$ cat config.mk
export PLATFORM = asap7
export DESIGN_NAME = mipi_frame_arbiter
export DESIGN_NICKNAME = d
export VERILOG_FILES = /design/src/rtl/mipi_frame_arbiter.sv
export SDC_FILE = /design/constraint.sdc
export NUM_CORES = 1
export LEC_CHECK = 0
export BUFFER_PORTS_ARGS = -buffer_cell BUFx4_ASAP7_75t_R
export CAP_MARGIN = 30
export CORE_ASPECT_RATIO = 1.5
export CORE_MARGIN = 0.5
export CORE_UTILIZATION = 45
export CORNER = WC
export CTS_CLUSTER_SIZE = 8
export DETAILED_ROUTE_END_ITERATION = 8
export PLACE_DENSITY_LB_ADDON = 0.08
export SLEW_MARGIN = 15
export SYNTH_ARGS = -nofsm -noshare
export SYNTH_HDL_FRONTEND = slang
export SYNTH_SLANG_ARGS = --single-unit
$ cat constraint.sdc
# times in ps, capacitances in fF
create_clock -name clk -period 1080 [get_ports clk]
set_input_delay 0 -clock clk [delete_from_list [all_inputs] [get_ports clk]]
set_output_delay 0 -clock clk [all_outputs]
set_load 0.5 [all_outputs]
$ cat src/rtl/mipi_frame_arbiter.sv
// Per-frame arbiter sharing one MIPI packet port between the host SLIP stream and the
// local packet source, with an enforced LP idle gap and a stall watchdog that drains stuck frames.
module mipi_frame_arbiter #(
  parameter int GAP_CYCLES = 16,
  parameter int TIMEOUT    = 4096,
  parameter int CW         = 16
) (
  input  logic       clk,
  input  logic       nrst,
  input  logic       h_frame,
  input  logic [7:0] h_data,
  input  logic       h_rdy,
  output logic       h_ack,
  input  logic       l_frame,
  input  logic [7:0] l_data,
  input  logic       l_rdy,
  output logic       l_ack,
  output logic       m_frame,
  output logic [7:0] m_data,
  output logic       m_req,
  input  logic       m_ack,
  output logic [1:0] grant,
  output logic       err_timeout,
  output logic [7:0] abort_cnt
);

  // state | meaning
  // IDLE  | no owner, arbitrate pending frames (round-robin on contention)
  // HOST  | host stream owns the link
  // LOCAL | local packet source owns the link
  // ABORT | owner stalled; its bytes are discarded until its frame drops
  // GAP   | enforced LP idle between frames

  typedef enum logic [2:0] {S_IDLE, S_HOST, S_LOCAL, S_ABORT, S_GAP} state_t;

  localparam logic [CW-1:0] GAP_LOAD = CW'(GAP_CYCLES - 1);
  localparam logic [CW-1:0] WD_LOAD  = CW'(TIMEOUT - 1);
  localparam bit            WD_EN    = (TIMEOUT != 0);

  state_t        state_q, state_d;
  logic          last_q, last_d;   // 1 = local source was granted last
  logic [CW-1:0] wd_q, wd_d;
  logic [CW-1:0] gap_q, gap_d;
  logic          err_q, err_d;
  logic [7:0]    abort_q, abort_d;
  logic          own_frame;
  logic          wd_expire;

  assign own_frame = last_q ? l_frame : h_frame;
  assign wd_expire = WD_EN && !m_ack && (wd_q == '0);

  always_ff @(posedge clk or negedge nrst) begin
    if (!nrst) begin
      state_q <= S_IDLE;
      last_q  <= 1'b1;
      wd_q    <= '0;
      gap_q   <= '0;
      err_q   <= 1'b0;
      abort_q <= '0;
    end else begin
      state_q <= state_d;
      last_q  <= last_d;
      wd_q    <= wd_d;
      gap_q   <= gap_d;
      err_q   <= err_d;
      abort_q <= abort_d;
    end
  end

  // Timers are down-counters reloaded outside the states that run them.
  always_comb begin
    state_d = state_q;
    last_d  = last_q;
    wd_d    = WD_LOAD;
    gap_d   = GAP_LOAD;
    case (state_q)
      S_IDLE: begin
        if (h_frame && (!l_frame || last_q)) begin
          state_d = S_HOST;
          last_d  = 1'b0;
        end else if (l_frame) begin
          state_d = S_LOCAL;
          last_d  = 1'b1;
        end
      end
      S_HOST, S_LOCAL: begin
        if (!m_ack) wd_d = wd_q - CW'(1);
        if (!own_frame)     state_d = S_GAP;
        else if (wd_expire) state_d = S_ABORT;
      end
      S_ABORT: begin
        if (!own_frame) state_d = S_GAP;
      end
      S_GAP: begin
        gap_d = gap_q - CW'(1);
        if (gap_q == '0) state_d = S_IDLE;
      end
      default: state_d = S_IDLE;
    endcase
    err_d   = (state_d == S_ABORT) && (state_q != S_ABORT);
    abort_d = (err_d && (abort_q != 8'hFF)) ? abort_q + 8'd1 : abort_q;
  end

  always_comb begin
    m_frame = 1'b0;
    m_data  = '0;
    m_req   = 1'b0;
    h_ack   = 1'b0;
    l_ack   = 1'b0;
    grant   = '0;
    case (state_q)
      S_HOST: begin
        m_frame = h_frame;
        m_data  = h_data;
        m_req   = h_rdy;
        h_ack   = m_ack;
        grant   = 2'b01;
      end
      S_LOCAL: begin
        m_frame = l_frame;
        m_data  = l_data;
        m_req   = l_rdy;
        l_ack   = m_ack;
        grant   = 2'b10;
      end
      S_ABORT: begin
        grant = last_q ? 2'b10 : 2'b01;
        h_ack = !last_q && h_rdy;
        l_ack = last_q && l_rdy;
      end
      default: ;
    endcase
  end

  assign err_timeout = err_q;
  assign abort_cnt   = abort_q;

endmodule

* Word level (Yosys, flattened, before mapping)
Cells that the tools add are included.
** Word-level totals
- Bits in registers :: 45
- Bits in latches :: 0
- RAM bits :: 0
- Bits in read-only memories :: 0
- Bits of input ports :: 23
- Output and inout bits :: 23
- Logic and storage cells :: 52
- Memories :: 0
** Cells by class
- Add/subtract/negate cells :: 3
- Multipliers :: 0
- Divide/modulo/power cells :: 0
- Magnitude comparators :: 0
- Eq/ne operators :: 7
- Shifts and indexed selects :: 0
- Multiplexer cells :: 20
- Bitwise operators :: 0
- Reductions and logical operators :: 16
** Operators with widths (number)
- $mux W16 :: 3
- $logic_not A16 Y1 :: 2
- $sub A16 B1 Y16 const B :: 2
- $mux W3 :: 6
- $pmux W8 S2 :: 1
- $pmux W3 S4 :: 1
- $eq A3 B2 Y1 const B :: 3
- $add A8 B1 Y8 const B :: 1
- $ne A8 B8 Y1 const B :: 1
- $pmux W1 S2 :: 4
- $logic_and A1 B1 Y1 :: 6
- $pmux W2 S3 :: 1
- $eq A3 B1 Y1 const B :: 1
- $eq A3 B3 Y1 const B :: 1
- $logic_not A1 Y1 :: 3
- $logic_not A3 Y1 :: 1
- $mux W1 :: 3
- $ne A3 B2 Y1 const B :: 1
- $mux W2 :: 1
- $reduce_and A2 Y1 :: 1
- $reduce_bool A2 Y1 :: 1
- $reduce_or A2 Y1 :: 1
- $logic_or A1 B1 Y1 :: 1

* Longest topological paths before layout
Gate-level depths: netlist of the first run.
- Depth after elaboration :: 8
- Depth in mapped cells :: 8
- Depth with buffers taken out :: 6

* Least setup slack after synthesis of the first run
Ideal clock, no wire load.
- Kind :: register -> register
- Start :: register state_q[1]
- End :: register abort_q[2] (netlist: abort_cnt[2])
- Library setup time :: 37.2 ps
- Data arrival time :: 408.2 ps
- Slack :: 634.6 ps
- Cell stages (with the launch flop) :: 8
- Period minus slack after synthesis :: 445.4 ps
- Cells stage by stage :: DFFASRHQNx1 -> BUFx12f -> XNOR2x1 -> OR3x1 -> OR5x1 -> BUFx6f -> OR4x1 -> XNOR2x1
** Between the ends
- Word-level cells in the longest chain between the ends :: 6
** Ends and longest elaborated chain
- start: declaration :: line 40 : state_t state_q, state_d;
- start signal: assignment :: line 61 : state_q <= state_d;
- $eq A3 B1 Y1 (tied with other cells) :: line 76 : case (state_q)
- $reduce_or A2 Y1 (tied with other cells) :: line 76
- $pmux W3 S4 :: line 76
- $eq A3 B2 Y1 :: line 100 : err_d = (state_d == S_ABORT) && (state_q != S_ABORT);
- $logic_and A1 B1 Y1 * :: line 100
- $logic_and A1 B1 Y1 * :: line 101 : abort_d = (err_d && (abort_q != 8'hFF)) ? abort_q + 8'd1 : abort_q;
- end signal: assignment :: line 66 : abort_q <= abort_d;
- end: declaration :: line 45 : logic [7:0] abort_q, abort_d;
Mark *: on every way between the ends. The rest lies on a longest branch, timed or not.
A chain may end at the register's enable or synchronous reset.

* Worst setup path after layout of the first run
Same ends and word-level chain as after synthesis.

==> results of run 1 <==
-- path summary, 6_finish.rpt --
| kind | from | end | slack (ps) | cells past startpoint |
|---|---|---|---|---|
| max | state_q[1]$_DFF_PN0_ | abort_cnt[2]$_DFFE_PN0P_ | 579 | 5 |
| min reg2reg | abort_cnt[7]$_DFFE_PN0P_ | abort_cnt[7]$_DFFE_PN0P_ | 90 | 1 |
| max in group asynchronous | nrst | last_q$_DFFE_PN1P_ | 996 | 5 |
| min in group asynchronous | nrst | wd_q[7]$_DFF_PN0_ | 14 | 5 |
| min | m_ack | wd_q[0]$_DFF_PN0_ | 13 | 3 |
| max reg2reg | state_q[1]$_DFF_PN0_ | abort_cnt[2]$_DFFE_PN0P_ | 579 | 5 |
-- critical path, cell delays in order (launching register included) --
cell,delay [ps]
DFFASRHQNx1,148
XNOR2x1,58
OR3x1,54
OR5x1,113
OR4x1,78
XNOR2x1,21
-- power groups by stage --
stage | Clock [uW] | Combinational, uW | Sequential, uW
after floorplan | 0 | 31.7 | 34.9
after global placement | 0 | 34.8 | 38.2
after detailed placement | 0 | 34.8 | 38.3
after CTS | 22.0 | 35.9 | 37.4
after global routing | 22.9 | 37.5 | 37.9
final | 21.4 | 35.7 | 37.4
-- kinds of logic after synthesis --
group                  count (synthesis)  synth area share [%]
flip-flops                            45                  46.3
AND/OR/NAND/NOR                       90                  23.2
AO/OA/AOI/OAI                         41                  12.4
XOR/XNOR                              27                  12.0
buffers and inverters                 29                  5.94
other                                  1                 0.119
-- cells in the mapped netlist --
library cell and number:
OR5x1 3, NOR2x1 5, XOR2x2 7, AND3x1 19, INVx2 1, AND5x1 3, NAND2x1 22, AND4x1 6
AO32x1 1, BUFx2 9, TIEHIx1 1, NAND3x2 1, OR3x2 1, BUFx12f 2, XNOR2x1 6, BUFx6f 2
AND4x2 1, AOI21x1 7, XNOR2x2 14, AO21x1 8, AO22x1 10, DFFASRHQNx1 45, OR3x1 10, AND2x2 14
NOR3x1 1, OA211x2 3, OR2x2 1, OA21x2 8, OR4x1 1, INVx1 15, OAI21x1 4, AND2x4 1
OR2x4 1
-- layer usage --
layer	up-vias	wire length (um)
M2	1305	220
M1	915	-
M3	99	321
M5	0	21
M6	0	0
M7	-	0
M4	34	43
-- final cells by class --
type / instances / area [um^2] / share of cell area (%)
multi-input cells: 158 / 17.6 / 38.5
flip-flops and latches: 45 / 17.1 / 37.4
repair buffers: 52 / 5.18 / 11.4
well taps: 80 / 2.33 / 5.12
tie cells: 45 / 1.97 / 4.32
inverters: 16 / 0.714 / 1.57
clock buffers: 5 / 0.510 / 1.12
clock inverters: 3 / 0.262 / 0.576
-- sequential cells by signal (all words and copies together), names as in the netlist --
signal,count
gap_q,16
err_timeout,1
last_q,1
wd_q,16
abort_cnt,8
state_q,3
-- layout by cell type, fill, tap and decap left out, drive strengths merged --
cell       instances
OR4                1
AO32               1
OA211              3
OR2                2
NAND3              1
NOR3               1
OR5                3
BUF               57
TIEHI             45
NAND2             22
INV               19
OAI21              4
XOR2               7
AO21               8
AOI21              7
NOR2               5
OR3               11
OA21               8
AND2              15
AO22              10
AND4               7
AND5               3
XNOR2             20
AND3              19
DFFASRHQN         45
-- metrics by stage --
| stage | area [um^2] | worst slack (ps) | total power, uW |
|---|---|---|---|
| 5_1_grt | 45.6 | 566 | 98.3 |
| 4_1_cts | 45.6 | 579 | 95.2 |
| 3_5_place_dp | 44.2 | 582 | 73.2 |
| 3_3_place_gp | 44.2 | 587 | 73.1 |
| 6_report | 45.6 | 579 | 94.5 |
| 2_1_floorplan | 38.8 | 635 | 66.6 |
==> impl_metrics.toml, run 1 <==
[pwr]
power.static_leakage_uw = 0.523
power.share.switching_pct = 37.8
cell_internal_pwr_uw = 58.2
p_comb_share_pct = 37.8
p_clk_share_pct = 22.7
vdd.ir_drop.worst_v = 0.000678
total_net_switching_power_uw = 35.7
sequential_power_share_pct = 39.6
power_density_nw_per_um2 = 2070

[timing]
period_share_pct = 46.4
clock-skew-final_ps = 5.75
rsz_0062_raised_after_global_routing = "no"
worst_pin_slew_ps = 229
maxSlewHeadroom_pct = 28.5
finalSetupViolCount = 0
hold_vio_cnt_final = 0
drv_slew = 0
period_minus_slack_ps = 501
setup_tns_ps = 0
achievable_freq_mhz = 2000
whs_ps = 13.2

[routing]
via_count = 2353
router_iterations_before_antenna_repair = 3
drt_iter0_drc = 21
postRouteAntennaNets = 0
drt_wl_total_um = 608
post_drt_via_cell_ratio = 5.82
wl_per_cell_um = 1.50
route.detailed.drc = 0

[hold_path]
timing.hold.worst.class = "in -> reg"

[synthesis]
syn_avg_cell_area_um2 = 0.158
netlist.top_cell.by_area = "DFFASRHQNx1"
synth.lib_cells_used.distinct = 33
ys.warnings.count = 1
post_synth_main_area_contributors = "DFFASRHQNx1 46%, XNOR2x2 6.1%, NAND2x1 5.2%"
synth.top_cell.area_share_pct = 46.3
synthCells = 233
synth_seq_cells = 45
synth_sequential_area_ratio_pct = 46.3
syn_area_um2 = 36.8

[global_routing]
gr-total-overflow = 0
grt_start_max_net_pins = 46
wire_length_of_the_first_global_routing_pass_um = 1030
globalRoutem4Util_pct = 2.31
grt_use_total_pct = 7.92
globalRoutem2Util_pct = 16.8
grt_most_used_layer = "M2"
first_global_vias = 2282
grt_use_m3_pct = 16.7

[clock_network]
max-clock-path-buffers = 2
cts_hold_buffers = 7
cts_root_buf = "BUFx4"
post_cts_setup_buffer_count = 0
clock_buffers_created_by_tritoncts = 5
clock_tree_from_tritoncts = "built"
cts_max_level = 2
clkSinkCount = 45
insertion_delay_ps = 85
cts.reportedPaths.clkPinSlew_ps = 41

[final_layout]
area_delta_synth_final_pct = 23.7
share_of_final_layout_standard_cells_stronger_than_drive_strength_1_pct = 34.9
antenna_cells = 0
filler_cell_count = 447
post_layout_nonfiller_instances = 404
nets = 346
final_core_util_pct = 57.5

[die]
dieHeight_um = 12.1
top_level_ports = 46
fp-row-count = 40
design.die.area_um2 = 101
coreArea_um2 = 79.3
die_width_um = 8.39
initial_core_utilization_pct = 46.5

[place]
gpl.final_weighted_congestion = 0.544
placedCellCount = 389
portBuffers = 45
place_hpwl_um = 438

[worst_setup_path]
timing.critical_path.to_type = "register"
worst-path-max-fanout = 10
cp_data_required_time_ps = 1137
timing.critical_path.arrival_ps = 557
timing.setup.critical_path_class = "reg -> reg"
critPathLaunchType = "register"

[status]
outcome = "finished clean"

[flow_run]
max_cap_violations = 0
Note: power is estimated with default switching activity, not from simulation.
==> run 2, diff against run 1 <==
==> constraint.sdc (replaced) <==
# times in ps, capacitances in fF
create_clock -name clk -period 490 [get_ports clk]
set_input_delay 0 -clock clk [delete_from_list [all_inputs] [get_ports clk]]
set_output_delay 0 -clock clk [all_outputs]
set_load 0.5 [all_outputs]
==> run 2 against run 1 <==
Against the previous run: largest cell class unchanged; count of clock-buffer cells in the layout did not move; global-route usage down 0.28 points; sequential cell count did not move; sequential power increased by 95%; clock power up 130%; non-clock buffer count up 12.
==> impl_metrics.toml, run 2 (synthesis results as in run 1) <==
[status]
outcome = "finished clean"

[clock_network]
clock_tree_from_tritoncts = "built"
max-clock-path-buffers = 2
cts_max_level = 2
post_cts_setup_buffer_count = 0
cts_root_buf = "BUFx4"
insertion_delay_ps = 85
clkSinkCount = 45
clock_buffers_created_by_tritoncts = 5
cts.reportedPaths.clkPinSlew_ps = 43

[worst_setup_path]
timing.critical_path.arrival_ps = 456
reg2reg_from = "wd_q[5]$_DFF_PN0_"
r2r_slack_ps = 42
cp_data_required_time_ps = 490
cp-startpoint = "state_q[0]$_DFF_PN0_"
timing.setup.critical_path_class = "reg -> out"
critPathLaunchType = "register"
timing.critical_path.to_type = "output port"
worst-path-max-fanout = 11

[timing]
clock-skew-final_ps = 6.15
setup_tns_ps = 0
whs_ps = 9.73
worst_pin_slew_ps = 188
rsz_0062_raised_after_global_routing = "no"
maxSlewHeadroom_pct = 41.2
drv_slew = 0
hold_vio_cnt_final = 0
period_minus_slack_ps = 456
achievable_freq_mhz = 2190
period_share_pct = 93.1
finalSetupViolCount = 0

[final_layout]
nets = 358
area_delta_synth_final_pct = 26.8
share_of_final_layout_standard_cells_stronger_than_drive_strength_1_pct = 37.5
mostFrequentLayoutCell = "BUFx4"
layout_common_cells = "50 x BUFx4, 45 x DFFASRHQNx1, 45 x TIEHIx1"
antenna_cells = 0

[global_routing]
grt_start_max_net_pins = 46
wire_length_of_the_first_global_routing_pass_um = 996
gr-total-overflow = 0
globalRoutem2Util_pct = 15.4
globalRoutem4Util_pct = 2.31
first_global_vias = 2363
grt_use_m3_pct = 16.7
grt_most_used_layer = "M3"
grt_use_total_pct = 7.63

[place]
gpl.final_weighted_congestion = 0.534
portBuffers = 45
place_hpwl_um = 450

[die]
design.die.area_um2 = 101
dieHeight_um = 12.1
die_width_um = 8.39
fp-row-count = 40
coreArea_um2 = 79.3
initial_core_utilization_pct = 46.5
top_level_ports = 46

[hold_path]
hold_path.startpoint = "l_frame"
timing.hold.worst.class = "in -> reg"

[routing]
drt_iter0_drc = 11
drt_wl_total_um = 597
wl_per_cell_um = 1.44
route.detailed.drc = 0
via_count = 2407
router_iterations_before_antenna_repair = 2
post_drt_via_cell_ratio = 5.79
postRouteAntennaNets = 0

[pwr]
vdd.ir_drop.worst_v = 0.00144
total_power_uw = 214
power.static_leakage_uw = 0.545
power_density_nw_per_um2 = 4580

[flow_run]
max_cap_violations = 0
run 2: metal layers:
layer  part of all wire (%)  routed length, um
M2                       35                211
M5                      3.4                 20
M6                        0                  0
M3                       54                322
M7                        0                  0
M4                      7.2                 43
run 2: report_power, final:
group | internal [uW] | switching [uW] | total (uW)
logic | 46.1 | 46.2 | 92.7
clock network | 17.7 | 30.5 | 48.2
registers | 68.8 | 3.99 | 72.9
total | 133 | 80.7 | 214
run 2: timing repair:
item | CTS | global route
endpoints found under the hold margin | 47 | 0
hold buffers | 6 | 0
setup endpoints to repair | 0 | 10
run 2: layout make-up:
type / count / area [um^2]
fillers: 447 / 32.6
multi-input cells: 158 / 17.6
flip-flops and latches: 45 / 17.1
repair buffers: 64 / 6.05
well taps: 80 / 2.33
tie cells: 45 / 1.97
inverters: 16 / 0.714
clock buffers: 5 / 0.510
clock inverters: 3 / 0.510
run 2: worst max-delay path, cell delays in order, from the launching register on:
cell         delay [ps]
DFFASRHQNx1         109
BUFx2                56
INVx1                48
AND3x2               78
AO22x1               46
BUFx4                34
run 2: through the flow:
step	cell area (um^2)	utilization [%]	setup slack, ps	instances
after floorplan	38.8	-	44.6	277
after global placement	45.2	56.9	44.9	402
after detailed placement	45.2	56.9	44.8	402
after CTS	46.7	58.9	16.0	416
after global routing	46.7	58.9	16.2	416
final	46.7	58.9	33.9	416
run 2: worst paths after layout:
check | to | cells after the start
setup / recovery | m_data[3] | 5
hold / removal | state_q[2]$_DFF_PN0_ | 5
setup reg to reg | abort_cnt[2]$_DFFE_PN0P_ | 5
hold reg to reg | abort_cnt[7]$_DFFE_PN0P_ | 1
max in group asynchronous | last_q$_DFFE_PN1P_ | 5
min in group asynchronous | wd_q[3]$_DFF_PN0_ | 5
==> run 3, diff against run 2 <==
--- a/config.mk
+++ b/config.mk
@@ -13,7 +13,7 @@
 export CORNER = WC
 export CTS_CLUSTER_SIZE = 8
 export DETAILED_ROUTE_END_ITERATION = 8
-export PLACE_DENSITY_LB_ADDON = 0.08
+export PLACE_DENSITY_LB_ADDON = 0.05
 export SLEW_MARGIN = 15
 export SYNTH_ARGS = -nofsm -noshare
 export SYNTH_HDL_FRONTEND = slang
==> run 3 against run 2 <==
Against the previous run: total power is 0.17% higher; non-clock buffer count is 2 higher; clock skew is 0.54 ps higher; critical endpoint is now m_data[4]; clock power is 4% lower; core utilization is 0.13 points lower.
==> impl_metrics.toml, run 3 (synthesis results as in run 1) <==
[status]
outcome = "finished clean"

[hold_path]
timing.hold.worst.class = "in -> reg"
holdPathEnd = "state_q[2]$_DFF_PN0_"
hold_path.startpoint = "l_frame"
hold-path-cell-count = 5

[worst_setup_path]
worst-path-max-fanout = 11
cp_slowest_cell = "DFFASRHQNx1"
cp_data_required_time_ps = 490
critPathLaunchType = "register"
reg2reg_from = "wd_q[5]$_DFF_PN0_"
timing.critical_path.arrival_ps = 453
crit_path_max_incr_delay_ps = 108
timing.rr.end = "abort_cnt[2]$_DFFE_PN0P_"
worstPathCellList = "BUFx2 -> INVx1 -> AND3x2 -> AO22x1 -> BUFx4"
timing.setup.critical_path_class = "reg -> out"
r2r_slack_ps = 40
cp-startpoint = "state_q[0]$_DFF_PN0_"
worstRegToRegCells = 5
timing.critical_path.to_type = "output port"

[timing]
drv_slew = 0
period_minus_slack_ps = 453
worst_pin_slew_ps = 170
whs_ps = 14.3
finalWorstSetupSlack_ps = 36.7
rsz_0062_raised_after_global_routing = "no"
finalSetupViolCount = 0
setup_tns_ps = 0
clock-skew-final_ps = 6.69
achievable_freq_mhz = 2210
hold_vio_cnt_final = 0
period_share_pct = 92.5
maxSlewHeadroom_pct = 46.7

[clock_network]
max-clock-path-buffers = 2
cts_max_level = 2
cts.reportedPaths.clkPinSlew_ps = 40
insertion_delay_ps = 85
clkSinkCount = 45
cts_root_buf = "BUFx4"
clock_tree_from_tritoncts = "built"
post_cts_setup_buffer_count = 0
clock_buffers_created_by_tritoncts = 5

[final_layout]
nets = 360
area_delta_synth_final_pct = 26.5
mostFrequentLayoutCell = "BUFx4"
antenna_cells = 0
filler_cell_count = 453
layout_common_cells = "50 x BUFx4, 45 x DFFASRHQNx1, 45 x TIEHIx1"
share_of_final_layout_standard_cells_stronger_than_drive_strength_1_pct = 37.9

[die]
design.die.area_um2 = 101
die_width_um = 8.39
initial_core_utilization_pct = 46.5
dieHeight_um = 12.1
top_level_ports = 46
fp-row-count = 40
coreArea_um2 = 79.3

[global_routing]
grt_most_used_layer = "M2"
globalRoutem4Util_pct = 2.23
gr-total-overflow = 0
wire_length_of_the_first_global_routing_pass_um = 1020
grt_use_m3_pct = 16.3
globalRoutem2Util_pct = 16.8
grt_start_max_net_pins = 46
grt_use_total_pct = 7.87
first_global_vias = 2325

[place]
post-place-ws_ps = 42.7
place_hpwl_um = 451
portBuffers = 45
gpl.final_weighted_congestion = 0.522

[routing]
route.detailed.drc = 0
router_iterations_before_antenna_repair = 2
drt_iter0_drc = 19
wl_per_cell_um = 1.46
postRouteAntennaNets = 0
via_count = 2446
drt_wl_total_um = 609
post_drt_via_cell_ratio = 5.85

[pwr]
sequential_power_share_pct = 34.1
power.static_leakage_uw = 0.547
power_density_nw_per_um2 = 4590
p_clk_share_pct = 21.7
vdd.ir_drop.worst_v = 0.00176
total_net_switching_power_uw = 80.4
p_comb_share_pct = 44.2
cell_internal_pwr_uw = 133
power.share.switching_pct = 37.6

[flow_run]
max_cap_violations = 0
run 3: cell types whose count changed in the layout (fill, tap and decap cells not counted):
cell          change
BUFx2             +2
INVx3             +2
INVx6             +1
CKINVDCx5p33      -1
INVx4             -1
INVx5             -1
run 3: what timing repair did:
action,CTS,global route
hold buffers,8,0
setup endpoints to repair,0,10
endpoints found under the hold margin,51,0
run 3: worst max-delay path, delay by kind of cell, from the launching register on:
family | cells | cell delay [ps]
buffers and inverters | 3 | 138
DFF | 1 | 108
and+or+nand+nor | 1 | 78
AOI/OAI and AO/OA | 1 | 45
run 3: worst max-delay path by stage:
| stage | cells after the start | to |
|---|---|---|
| after floorplan | 7 | abort_cnt[2]$_DFFE_PN0P_ |
| after global placement | 5 | gap_q[15]$_DFF_PN0_ |
| after detailed placement | 5 | gap_q[15]$_DFF_PN0_ |
| after CTS | 5 | m_data[4] |
| after global routing | 5 | m_data[4] |
| final | 5 | m_data[4] |
run 3: area by class of cell:
type / count / area (um^2) / area share [%]
multi-input combinational: 158 / 17.6 / 37.7
timing repair buffer: 66 / 6.20 / 13.3
clock inverter: 3 / 0.262 / 0.563
tap: 80 / 2.33 / 5.00
inverter: 16 / 0.714 / 1.53
sequential: 45 / 17.1 / 36.6
clock buffer: 5 / 0.510 / 1.09
tie: 45 / 1.97 / 4.22
run 3: per-stage QoR:
step           power, uW  instances  utilization, %  area (um^2)
3_3_place_gp         167        402            56.9         45.2
2_1_floorplan        146        277               -         38.8
4_1_cts              216        418            58.8         46.6
5_1_grt              223        418            58.8         46.6
6_report             214        418            58.8         46.6
3_5_place_dp         167        402            56.9         45.2
run 3: routing by layer:
layer | routed length [um] | part of all wire [%] | vias up
M1 | - | - | 944
M2 | 211 | 35 | 1357
M3 | 329 | 54 | 109
M4 | 42 | 6.9 | 36
M5 | 26 | 4.3 | 0
M6 | 0 | 0 | 0
M7 | 0 | 0 | -
run 3: power groups by stage:
stage | clock, uW | sequential (uW) | combinational (uW)
after floorplan | 0 | 76.7 | 69.4
after global placement | 0 | 74.9 | 92.4
after detailed placement | 0 | 75.0 | 92.3
after CTS | 47.9 | 73.0 | 94.8
after global routing | 50.0 | 73.4 | 99.5
final | 46.5 | 73.0 | 94.7
